[src/rtl/panda_shifter_unit.sv]
// Registered barrel shifter for the Panda Core execute stage: logical left, logical right
// and arithmetic right by 0..Width-1. Optional rotate support under PANDA_SHIFTER_ROTATE_EN.
module panda_shifter_unit #(
    parameter int Width = 32
) (
    input  logic                     clk_i,
    input  logic                     rst_i,
    input  logic                     valid_i,
    input  logic                     left_i,
    input  logic                     arithmetic_i,
    input  logic [Width-1:0]         operand_i,
    input  logic [$clog2(Width)-1:0] amount_i,
`ifdef PANDA_SHIFTER_ROTATE_EN
    input  logic                     rotate_i,
`endif
    output logic [Width-1:0]         result_o,
    output logic                     valid_o
);

    localparam int AmtW = $clog2(Width);

    // stage_s[k] is the operand after the first k barrel stages
    logic [AmtW:0][Width-1:0] stage_s;
    logic                     fill_s;

    // Vacated MSBs take the sign bit only for arithmetic right shifts
    assign fill_s     = ~left_i & arithmetic_i & operand_i[Width-1];
    assign stage_s[0] = operand_i;

    for (genvar k = 0; k < AmtW; k++) begin : g_stage
        localparam int Dist = 1 << k;

        logic [Width-1:0] shl_s;
        logic [Width-1:0] shr_s;
        logic [Width-1:0] shift_s;

        assign shl_s = {stage_s[k][Width-1-Dist:0], {Dist{1'b0}}};
        assign shr_s = {{Dist{fill_s}}, stage_s[k][Width-1:Dist]};

`ifdef PANDA_SHIFTER_ROTATE_EN
        logic [Width-1:0] rotl_s;
        logic [Width-1:0] rotr_s;

        assign rotl_s  = {stage_s[k][Width-1-Dist:0], stage_s[k][Width-1:Width-Dist]};
        assign rotr_s  = {stage_s[k][Dist-1:0], stage_s[k][Width-1:Dist]};
        assign shift_s = rotate_i ? (left_i ? rotl_s : rotr_s)
                                  : (left_i ? shl_s  : shr_s);
`else
        assign shift_s = left_i ? shl_s : shr_s;
`endif

        assign stage_s[k+1] = amount_i[k] ? shift_s : stage_s[k];
    end

    // Output register: load on valid, hold result otherwise; valid is a one-cycle pulse per op
    always_ff @(posedge clk_i or posedge rst_i) begin
        if (rst_i) begin
            result_o <= {Width{1'b0}};
            valid_o  <= 1'b0;
        end else begin
            valid_o <= valid_i;
            if (valid_i) begin
                result_o <= stage_s[AmtW];
            end else begin
                result_o <= result_o;
            end
        end
    end

endmodule

[config.mk]
export PLATFORM = ihp-sg13g2
export DESIGN_NAME = panda_shifter_unit
export DESIGN_NICKNAME = d
export VERILOG_FILES = /design/src/rtl/panda_shifter_unit.sv
export SDC_FILE = /design/constraint.sdc
export NUM_CORES = 1
export LEC_CHECK = 0
export BUFFER_PORTS_ARGS = -buffer_cell sg13g2_buf_2
export CAP_MARGIN = 10
export CORE_ASPECT_RATIO = 1.1
export CORE_MARGIN = 20
export CORE_UTILIZATION = 25
export DETAILED_ROUTE_END_ITERATION = 10
export PLACE_DENSITY = 0.49
export SYNTH_ARGS = -nofsm -noshare
export SYNTH_HDL_FRONTEND = slang
export SYNTH_SLANG_ARGS = --single-unit
[constraint.sdc]
create_clock -name clk_i -period 4 [get_ports clk_i]
set_clock_uncertainty 0.05 [all_clocks]
set_input_delay 0.4 -clock clk_i [delete_from_list [all_inputs] [get_ports clk_i]]
set_output_delay 0.4 -clock clk_i [all_outputs]
set_load 0.01 [all_outputs]
-- Word-level counts from Yosys, hierarchy flattened
Index checks and enable logic that the tools add are counted.
- add/subtract/negate cells: 0
- multiply operators: 0
- divide/modulo/power cells: 0
- $lt $le $gt $ge: 0
- equal/unequal tests: 0
- shifts and indexed selects: 0
- muxes and demuxes: 10
- bitwise operators: 3
- reductions and logical operators: 0
- operators by type and width (cell ; count):
    32-bit 2-to-1 mux ; 10
    1-bit bitwise AND ; 2
    1-bit NOT ; 1
- bits in registers: 33
- latch bits: 0
- memory bits (writable): 0
- memory bits (read-only): 0
- input bits: 42
- output and inout port bits: 33
- word-level logic and storage cells: 15
- memories kept: 0

-- Depth between registers and ports, before layout
Gate-level depths: netlist of the first run.
- word-level depth: 13
- gate-level depth with buffers: 11
- gate-level depth less buffers: 7

-- Worst setup path before layout of the first run
OpenSTA, ideal clock, no wires.
- path type: input port to flip-flop
- from: input left_i
- to: register result_o[13]
- setup time: 0.141 ns
- arrival: 1.348 ns
- slack: 2.462 ns
- cell stages on the path: 11
- path buffers: 4
- cells stage by stage: buf_16 > buf_16 > buf_16 > buf_8 > nand2_1 > nand3_1 > a221oi_1 > a21oi_1 > and2_1 > nor3_1 > a221oi_1
- cells in the longest elaborated chain, start to end: 11
- RTL lines (element ; line ; source):
    from (decl) ; 9 ; input logic left_i,
    1-bit NOT ; 27 ; assign fill_s = ~left_i & arithmetic_i & operand_i[Width-1];
    1-bit bitwise AND (2 in series) ; 27 ;
    32-bit 2-to-1 mux ; 49 ; assign shift_s = left_i ? shl_s : shr_s;
    32-bit 2-to-1 mux ; 52 ; assign stage_s[k+1] = amount_i[k] ? shift_s : stage_s[k];
    32-bit 2-to-1 mux ; 49 ;
    32-bit 2-to-1 mux (3 in series) ; 52 ;
    32-bit 2-to-1 mux ; 49 ;
    32-bit 2-to-1 mux (*) ; 52 ;
    to (signal assigned) ; 58 ; result_o <= {Width{1'b0}};
    to (signal assigned) ; 63 ; result_o <= stage_s[AmtW];
    to (signal assigned) ; 65 ; result_o <= result_o;
    to (decl) ; 16 ; output logic [Width-1:0] result_o,
Every way passes the cells marked *; elsewhere a longest branch is shown, timed or not.
A chain may end at the register's enable or synchronous reset.

-- Worst setup path in the final report of the first run
- from: input left_i
- to: register result_o[14]
- cells in the longest elaborated chain, start to end: 10
- RTL lines (element ; line):
    32-bit 2-to-1 mux ; 49
    32-bit 2-to-1 mux ; 52
    32-bit 2-to-1 mux ; 49
    32-bit 2-to-1 mux ; 52
    32-bit 2-to-1 mux ; 49
    32-bit 2-to-1 mux ; 52
    32-bit 2-to-1 mux ; 49
    32-bit 2-to-1 mux ; 52
    32-bit 2-to-1 mux ; 49
    32-bit 2-to-1 mux (*) ; 52
Marked as above.

==> results of run 1 <==
critical path, delay by kind of cell:
family / cells / cell delay, ns
AND/OR/NAND/NOR: 2 / 0.28
AO/OA/AOI/OAI: 2 / 0.67
multiplexers: 3 / 0.54
buffers and inverters: 3 / 0.51
worst paths after layout:
check	startpoint	endpoint	slack [ns]	cells after the start
max	left_i	result_o[14]$_DFFE_PP0P_	1.59	10
min	result_o[0]$_DFFE_PP0P_	result_o[0]$_DFFE_PP0P_	0.26	2
max reg2reg	result_o[26]$_DFFE_PP0P_	result_o[26]$_DFFE_PP0P_	3.38	2
min reg2reg	result_o[0]$_DFFE_PP0P_	result_o[0]$_DFFE_PP0P_	0.26	2
max in group asynchronous	rst_i	result_o[4]$_DFFE_PP0P_	2.63	5
min in group asynchronous	rst_i	result_o[19]$_DFFE_PP0P_	0.50	2
logic make-up (layout without fill, tap and decap cells):
family,Yosys count,after routing,share of synthesized area
DFF,33,33,0.154
AOI/OAI and AO/OA,281,281,0.287
and+or+nand+nor,348,348,0.284
muxes,74,74,0.132
buffers and inverters,128,228,0.143
cells in the final DEF (no fill, tap or decap), drive strengths merged:
cell and instances:
nor4 9, nand3b 2, a22oi 41, nor2 85, nand2 78, or2 11, a221oi 50, a21o 27
and3 6, nand4 9, and2 25, a21oi 89, or4 2, mux2 72, mux4 2, nand2b 34
nor2b 23, buf 193, inv 35, nor3 20, dfrbpq 33, or3 5, o21ai 74, nand3 39
layer usage:
metal | up-vias | GRT usage
Metal1 | 3326 | -
Metal2 | 3409 | 0.171
Metal3 | 305 | 0.141
Metal4 | 2 | 0.00514
Metal5 | - | 0
area by class of cell:
class / instances / area [um^2]
sequential: 33 / 1620
clock inverter: 7 / 38.1
multi-input combinational: 703 / 7380
inverter: 28 / 160
clock buffer: 9 / 212
timing repair buffer: 184 / 1470
fill: 3008 / 30400
metrics by stage:
step	util	hold WS, ns	worst slack [ns]	instances
after floorplan	-	0.253	2.46	864
after global placement	0.258	0.243	1.45	948
after detailed placement	0.258	0.253	1.45	948
after CTS	0.264	0.262	1.64	964
after global routing	0.264	0.283	1.47	964
final	0.264	0.260	1.59	964
sequential cells by signal, indices dropped and copies added, names as in the netlist:
signal    cells
valid_o       1
result_o     32
power groups by stage:
| stage | Sequential, uW | Clock [uW] | Combinational, uW |
|---|---|---|---|
| after floorplan | 520 | 0 | 323 |
| after global placement | 516 | 0 | 480 |
| after detailed placement | 515 | 0 | 478 |
| after CTS | 513 | 274 | 480 |
| after global routing | 516 | 290 | 530 |
| final | 511 | 272 | 487 |
==> reports/qor.txt, run 1 <==
Post-Synthesis Net Count = 906
Total DRC errors in the routed layout = 0
Most common cell on crit path = sg13g2_mux2_1
Max-cap viol count = 0
Count of unique library cells instantiated by Yosys = 37
Layout Nets = 1001
Setup CP Type = in2reg
Wire length on Metal2 = 15.6 mm
Via count of the first global-routing pass = 7163
Worst skew pair latency = 0.17 ns
Routability cong. = 0.533
Count of inserted antenna diode cells = 0
Top post-synthesis cells by count = sg13g2_a21oi_1 (85), sg13g2_nor2_1 (82), sg13g2_nand2_1 (77), sg13g2_o21ai_1 (74), sg13g2_mux2_1 (72)
TritonCTS Sinks = 33
Maximum number of pins on one net before global-route repair = 9
Gate Count Post-Synth = 864
Clock root buffer = sg13g2_buf_8
Worst VDD drop = 3.25 mV
Net switching component of the power = 420 uW
Core box area = 0.0413 mm^2
Clock period minus worst slack = 2.41 ns
Global-route wire length before repair = 52.7 mm
Quantity of hold-fixing buffers added after cts = 0
Cell Area, Synth = 0.0105 mm^2
Critical path cell sequence = buf_2 -> buf_1 -> buf_1 -> mux2_1 -> mux2_1 -> a221oi_1 -> mux2_1 -> nor2_1 -> nor4_1 -> o21ai_1
Worst slew pin tran = 0.696 ns
Total gr overflow = 0
Final setup TNS = 0 ns
# port buffers = 74
Area share of the largest cell type after synthesis = 0.154
Max FO, Critical Path = 8
Total Die Area = 0.0600 mm^2
Drt pass-1 iters = 5
Boundary Pins = 75
Longest individual stage delay on the worst path = 0.58 ns
CTS tree = done
Setup Fix Bufs, Post-CTS = 0
Final Setup Violations = 0
Required time of the critical path = 4.00 ns
Overall die width = 235 um
Clock power share = 0.214
Post-route antenna net violation count = 0
Yosys Warn Count = 1
DR WL Metal4 = 2.10 mm
DRT Wirelength = 36.1 mm
Outcome = finished, final reports clean
Wire length per cell after detailed routing = 37.5 um
Combinational cell fraction of total power = 0.383
Share of cells above drive strength 1 = 0.103
Signed area change from the synthesized netlist to the final layout = 3.59%
Well-tap cell count = 0
Type of destination of the critical path = register
Vias/cell = 7.30
Power density relative to cell area = 117 mW/mm^2
Switching share of total power = 0.331
Max clock buf depth = 2
Final hold violations = 0
Clock buffer count from CTS = 9
Initial cell density of the core = 0.255
Share of synthesized area occupied by flip-flops and latches = 0.154
Synth top area cells = sg13g2_dfrbpq_1 (15%), sg13g2_mux2_1 (12%), sg13g2_a21oi_1 (7.3%), sg13g2_a221oi_1 (6.9%), sg13g2_o21ai_1 (6.4%)
Synthesized flop and latch total = 33
Core Rows = 56
Yosys top cell by area = sg13g2_dfrbpq_1
Final Max Slew Viols = 0
Post-Layout Inst Area = 0.0109 mm^2
Data arrival time at the worst-slack endpoint = 2.41 ns
Number of violations reported at the end of detailed-routing iteration 0 = 494
Synth Area per Inst = 12.2 um^2
Dominant cell by count in the synthesized netlist = sg13g2_a21oi_1
Maximum achievable frequency = 415 MHz
Setup repair after global routing missed its margin = false
Top_reg_cell synth = sg13g2_dfrbpq_1
Initial antenna violation count = 0
Total internal power = 847 uW
Relative slew slack = 0.722
Post-CTS Resized = 0
Vias = 7042
Power share of the sequential group = 0.403
Startpoint kind of the worst setup timing path = input port
Pleak = 1.92 uW
Top Metal Used = Metal5
Amount of wire on Metal3 after detailed routing = 18.5 mm
Die Y = 255 um
Half-perimeter wire length of the detailed placement result = 30.3 mm
Slowest stage cell, crit path = sg13g2_a221oi_1
Max-fanout violation count = 0
Portion of the clock cycle consumed by the worst path in the final layout = 0.602
H-Tree Depth = 3
CTS clk-pin slew, worst paths = 0.03 ns
Pwr Total = 1270 uW
Post-Place Cell Area = 0.0106 mm^2
Kind of path behind the tightest hold check = reg2reg
GRT Overall Usage = 0.0785
(Power assumes the default switching activity.)
==> inputs of run 2 (changes only) <==
- PLACE_DENSITY: 0.49 -> 0.51
- clock period: 4 -> 2.1 ns (I/O delays scaled with it)
==> reports/qor.txt, run 2 (same netlist as run 1, synthesis figures left out) <==
Initial cell density of the core = 0.255 (unchanged)
Power density relative to cell area = 218 mW/mm^2 (+87%)
Via count of the first global-routing pass = 7178 (+0.21%)
Max FO, Critical Path = 8 (unchanged)
Total internal power = 1630 uW (+93%)
Required time of the critical path = 2.09 ns (-1.91 ns)
Peak-usage layer in the global routing report = Metal2
Max-fanout violation count = 0 (unchanged)
H-Tree Depth = 3 (unchanged)
Half-perimeter wire length of the detailed placement result = 30.3 mm (about the same)
Total Die Area = 0.0600 mm^2 (unchanged)
Count of inserted antenna diode cells = 0 (unchanged)
Final hold violations = 0 (unchanged)
Registers with the highest flip-flop counts = result_o x32, valid_o x1
Maximum number of pins on one net before global-route repair = 9 (unchanged)
Number of non-filler instances in the completed layout = 987 (+2.4%)
Quantity of hold-fixing buffers added after cts = 0 (unchanged)
Total DRC errors in the routed layout = 0 (unchanged)
Clock period minus worst slack = 1.77 ns
Well-tap cell count = 0 (unchanged)
Total gr overflow = 0 (unchanged)
R2R cell count = 2 (unchanged)
Global-route wire length before repair = 52.0 mm (-1.3%)
Clock power share = 0.209 (-0.005)
Portion of the clock cycle consumed by the worst path in the final layout = 0.843
Routability cong. = 0.547 (+2.7%)
Core Rows = 56 (unchanged)
Worst skew pair latency = 0.17 ns (about the same)
DRT Wirelength = 35.9 mm (-0.63%)
Setup repair after global routing missed its margin = false
Count of cells along the worst hold path = 2 (unchanged)
Vias/cell = 7.29 (-0.26%)
Max-cap viol count = 0 (unchanged)
Post-route antenna net violation count = 0 (unchanged)
Net switching component of the power = 795 uW (+89%)
Pleak = 1.90 uW (-0.59%)
Total of fill cells in the finished design = 2988 (-0.66%)
Type of destination of the critical path = register
Initial antenna violation count = 0 (unchanged)
Final Max Slew Viols = 0 (unchanged)
Worst slew pin tran = 0.540 ns (-0.157 ns)
Max clock buf depth = 2 (unchanged)
Signed area change from the synthesized netlist to the final layout = 6.31%
Largest register FFs = 32 (unchanged)
Layout Nets = 1024 (+2.3%)
Maximum achievable frequency = 565 MHz
Top reg by flops = result_o
GRT Overall Usage = 0.0771 (-0.00141)
Flop-to-flop setup slack = 1.50 ns (-1.88 ns)
Number of placed instances, taps included = 971 (+2.4%)
Share of cells above drive strength 1 = 0.126 (+0.0229)
Power share of the sequential group = 0.401 (-0.002)
Core box area = 0.0413 mm^2 (unchanged)
Vias = 7191 (+2.1%)
Switching share of total power = 0.327 (-0.00392)
Drt pass-1 iters = 5 (unchanged)
Most common cell after layout, fill and taps aside = sg13g2_buf_1
Wire length per cell after detailed routing = 36.4 um (-2.9%)
Setup Fix Bufs, Post-CTS = 0 (unchanged)
Clock root buffer = sg13g2_buf_8
TritonCTS Sinks = 33 (unchanged)
Final setup TNS = 0 ns (unchanged)
Number of violations reported at the end of detailed-routing iteration 0 = 569 (+15%)
Combinational cell fraction of total power = 0.390 (+0.007)
Commonest cells after routing, fill and taps aside = sg13g2_buf_1 (107), sg13g2_buf_2 (95), sg13g2_a21oi_1 (85)
Relative slew slack = 0.785 (+0.0624)
Grt Metal3 use = 0.141 (-0.000229)
Boundary Pins = 75 (unchanged)
Data arrival time at the worst-slack endpoint = 1.76 ns (-0.65 ns)
Fraction of Metal4 tracks used by global routing = 0.00231 (-0.00282)
Startpoint kind of the worst setup timing path = input port
Outcome = finished, final reports clean
Clock buffer count from CTS = 9 (unchanged)
Overall die width = 235 um (unchanged)
Metal2 routing resource usage after global routing = 0.168 (-0.00326)
Core occupancy in the finished layout = 0.271 (+0.00690)
Final Setup Violations = 0 (unchanged)
CTS tree = done
Post-CTS Resized = 0 (unchanged)
Setup CP Type = in2reg
Kind of path behind the tightest hold check = reg2reg
Die Y = 255 um (unchanged)
# port buffers = 74 (unchanged)
Worst VDD drop = 10.1 mV (+210%)
CTS clk-pin slew, worst paths = 0.03 ns (about the same)
==> run 2: changes by cell type in the layout (fill, tap and decap cells not counted) <==
cell	previous run	this run
sg13g2_buf_8	9	14
sg13g2_buf_1	109	107
sg13g2_buf_2	75	95
==> run 2: layout make-up <==
| class | instances | area, um^2 | area share |
|---|---|---|---|
| Clock inverter | 7 | 38.1 | 0.00341 |
| Multi-Input combinational cell | 703 | 7380 | 0.661 |
| Sequential cell | 33 | 1620 | 0.145 |
| Timing Repair Buffer | 207 | 1760 | 0.157 |
| Clock buffer | 9 | 212 | 0.0190 |
| Inverter | 28 | 160 | 0.0143 |
==> run 2: worst max-delay path, stage by stage <==
cell            delay, ns
sg13g2_buf_2         0.08
sg13g2_buf_8         0.09
sg13g2_buf_1         0.16
sg13g2_buf_1         0.15
sg13g2_mux2_1        0.18
sg13g2_mux2_1        0.18
sg13g2_a22oi_1       0.21
sg13g2_mux2_1        0.15
sg13g2_nor2_1        0.04
sg13g2_nor4_1        0.21
sg13g2_o21ai_1       0.10
==> run 2: path summary, 6_finish.rpt <==
check,from,to
setup / recovery,left_i,result_o[14]$_DFFE_PP0P_
hold / removal,result_o[6]$_DFFE_PP0P_,result_o[6]$_DFFE_PP0P_
setup reg to reg,result_o[25]$_DFFE_PP0P_,result_o[25]$_DFFE_PP0P_
hold reg to reg,result_o[6]$_DFFE_PP0P_,result_o[6]$_DFFE_PP0P_
max in group asynchronous,rst_i,result_o[22]$_DFFE_PP0P_
min in group asynchronous,rst_i,result_o[27]$_DFFE_PP0P_
==> run 2: through the flow <==
stage	hold WS [ns]	area (um^2)	power [uW]	setup WS [ns]
2_1_floorplan	0.192	10500	1610	0.752
3_3_place_gp	0.249	10900	1920	0.195
3_5_place_dp	0.247	10900	1920	0.187
4_1_cts	0.250	11200	2430	0.367
5_1_grt	0.267	11200	2560	0.215
6_report	0.257	11200	2430	0.329
==> run 2: power groups by stage <==
stage	Clock (uW)	Sequential [uW]	Combinational [uW]
after floorplan	0	990	615
after global placement	0	983	936
after detailed placement	0	982	934
after CTS	519	977	937
after global routing	543	983	1030
final	508	974	948
==> run 2: routing by layer <==
layer   vias up  share of wire  wire [um]
Metal4        3          0.065       2340
Metal2     3474           0.42      15100
Metal3      343           0.51      18400
Metal5        -        0.00045         16
Metal1     3371              -          -
==> inputs of run 3 (changes only) <==
- PLACE_DENSITY: 0.51 -> 0.49
- clock period: 2.1 -> 1.7 ns (I/O delays scaled with it)
==> reports/qor.txt, run 3 (same netlist as run 1, synthesis figures left out) <==
Worst slew pin tran = 0.387 ns (-0.153 ns)
Max FO, Critical Path = 8 (unchanged)
Most common cell after layout, fill and taps aside = sg13g2_buf_1
Pleak = 1.83 uW (-3.9%)
Largest register FFs = 32 (unchanged)
Portion of the clock cycle consumed by the worst path in the final layout = 0.943
TritonCTS Sinks = 33 (unchanged)
Max clock buf depth = 2 (unchanged)
Overall die width = 235 um (unchanged)
Maximum achievable frequency = 624 MHz
# port buffers = 74 (unchanged)
Grt Metal3 use = 0.142 (+0.00115)
DP Worst Slack = -0.131 ns (-0.319 ns)
Clock buffer count from CTS = 9 (unchanged)
Number of placed instances, taps included = 1101 (+13%)
Post-Layout Inst Area = 0.0124 mm^2 (+11%)
Number of violations reported at the end of detailed-routing iteration 0 = 539 (-5.3%)
Data arrival time at the worst-slack endpoint = 1.60 ns (-0.16 ns)
Slowest stage cell, crit path = sg13g2_a221oi_1
Top reg by flops = result_o
Clock root buffer = sg13g2_buf_8
Number of non-filler instances in the completed layout = 1117 (+13%)
Count of inserted antenna diode cells = 0 (unchanged)
Dominant delay contributor by cell family on the critical path = buffers and inverters
Power density relative to cell area = 254 mW/mm^2 (+17%)
Total Die Area = 0.0600 mm^2 (unchanged)
Drt pass-1 iters = 5 (unchanged)
CTS clk-pin slew, worst paths = 0.02 ns (about the same)
Core Rows = 56 (unchanged)
Total DRC errors in the routed layout = 0 (unchanged)
Wire length on Metal2 = 16.5 mm (+9.0%)
Max-fanout violation count = 0 (unchanged)
Registers with the highest flip-flop counts = result_o x32, valid_o x1
Total gr overflow = 0 (unchanged)
Longest individual stage delay on the worst path = 0.28 ns (+0.07 ns)
Setup CP Type = in2reg
Worst skew pair latency = 0.17 ns (about the same)
Metal2 routing resource usage after global routing = 0.177 (+0.00897)
Via count of the first global-routing pass = 7681 (+7.0%)
H-Tree Depth = 3 (unchanged)
Vias/cell = 6.71 (-7.9%)
Routability cong. = 0.546 (-0.22%)
Die Y = 255 um (unchanged)
Boundary Pins = 75 (unchanged)
Initial cell density of the core = 0.255 (unchanged)
Pwr Total = 3150 uW (+30%)
Final Setup Violations = 0 (unchanged)
CTS tree = done
Final hold violations = 0 (unchanged)
Core box area = 0.0413 mm^2 (unchanged)
Vias = 7498 (+4.3%)
Worst-case hold slack = 0.234 ns (-0.0233 ns)
Post-Place Cell Area = 0.0122 mm^2 (+11%)
DRT Wirelength = 36.7 mm (+2.1%)
Amount of wire on Metal3 after detailed routing = 18.4 mm (-0.26%)
Startpoint kind of the worst setup timing path = input port
Peak-usage layer in the global routing report = Metal2
Required time of the critical path = 1.70 ns (-0.39 ns)
Share of cells above drive strength 1 = 0.157 (+0.0310)
DR WL Metal4 = 1.77 mm (-25%)
Type of destination of the critical path = register
Commonest cells after routing, fill and taps aside = sg13g2_buf_1 (187), sg13g2_buf_2 (127), sg13g2_a21oi_1 (85)
Post-route antenna net violation count = 0 (unchanged)
Relative slew slack = 0.846 (+0.0610)
Final Max Slew Viols = 0 (unchanged)
Clock period minus worst slack = 1.60 ns
Worst VDD drop = 8.08 mV (-20%)
Well-tap cell count = 0 (unchanged)
Critical path cell sequence = buf_2 -> buf_8 -> buf_2 -> buf_2 -> buf_2 -> nor2_1 -> a21oi_1 -> a221oi_1 -> buf_2 -> mux2_1 -> a221oi_1 -> a21o_1
Max-cap viol count = 0 (unchanged)
Initial antenna violation count = 0 (unchanged)
Quantity of hold-fixing buffers added after cts = 0 (unchanged)
Kind of path behind the tightest hold check = in2reg
GRT Overall Usage = 0.0796 (+0.00255)
Buffers & Inverters on Critical Path = 6 (+2)
Layout Nets = 1154 (+13%)
Fraction of Metal4 tracks used by global routing = 0.00340 (+0.00109)
Outcome = finished, final reports clean
Half-perimeter wire length of the detailed placement result = 31.4 mm (+3.7%)
Global-route wire length before repair = 54.5 mm (+4.7%)
Wire length per cell after detailed routing = 32.8 um (-9.8%)
Setup repair after global routing missed its margin = false
Post-CTS Resized = 0 (unchanged)
Maximum number of pins on one net before global-route repair = 9 (unchanged)
Most common cell on crit path = sg13g2_buf_2
Signed area change from the synthesized netlist to the final layout = 18.3%
Final Worst Setup Slack = 0.0974 ns (-0.231 ns)
Setup Fix Bufs, Post-CTS = 0 (unchanged)
==> run 3: worst register-to-register path: stages, from the launching register on <==
cell and delay (ns):
sg13g2_dfrbpq_1 0.18, sg13g2_o21ai_1 0.08, sg13g2_nor4_1 0.15
==> run 3: routing by layer <==
layer	up-vias	share of wire
Metal3	256	0.50
Metal1	3646	-
Metal4	6	0.048
Metal5	-	0.0010
Metal2	3590	0.45
==> run 3: through the flow <==
step                      TNS (ns)  utilization
after floorplan                  0            -
after global placement      -0.315        0.295
after detailed placement     -1.17        0.295
after CTS                        0        0.301
after global routing             0        0.301
final                            0        0.301
==> run 3: power by group <==
part,switching (uW),internal [uW]
clock network,242,401
logic,748,560
registers,36.1,1170
==> run 3: final timing paths <==
path | startpoint | to | slack [ns] | cells after the start
max | left_i | result_o[18]$_DFFE_PP0P_ | 0.1 | 12
min | valid_i | result_o[18]$_DFFE_PP0P_ | 0.23 | 3
max reg2reg | result_o[26]$_DFFE_PP0P_ | result_o[26]$_DFFE_PP0P_ | 1.08 | 2
min reg2reg | result_o[23]$_DFFE_PP0P_ | result_o[23]$_DFFE_PP0P_ | 0.25 | 2
max in group asynchronous | rst_i | result_o[9]$_DFFE_PP0P_ | 0.92 | 4
min in group asynchronous | rst_i | valid_o$_DFF_PP0_ | 0.33 | 2
==> run 3: area by class of cell <==
type                    count  area, um^2
multi-input cells         703        7390
clock buffers               9         212
fillers                  2981       28800
inverters                  28         160
repair buffers            337        3010
clock inverters             7        38.1
flip-flops and latches     33        1620
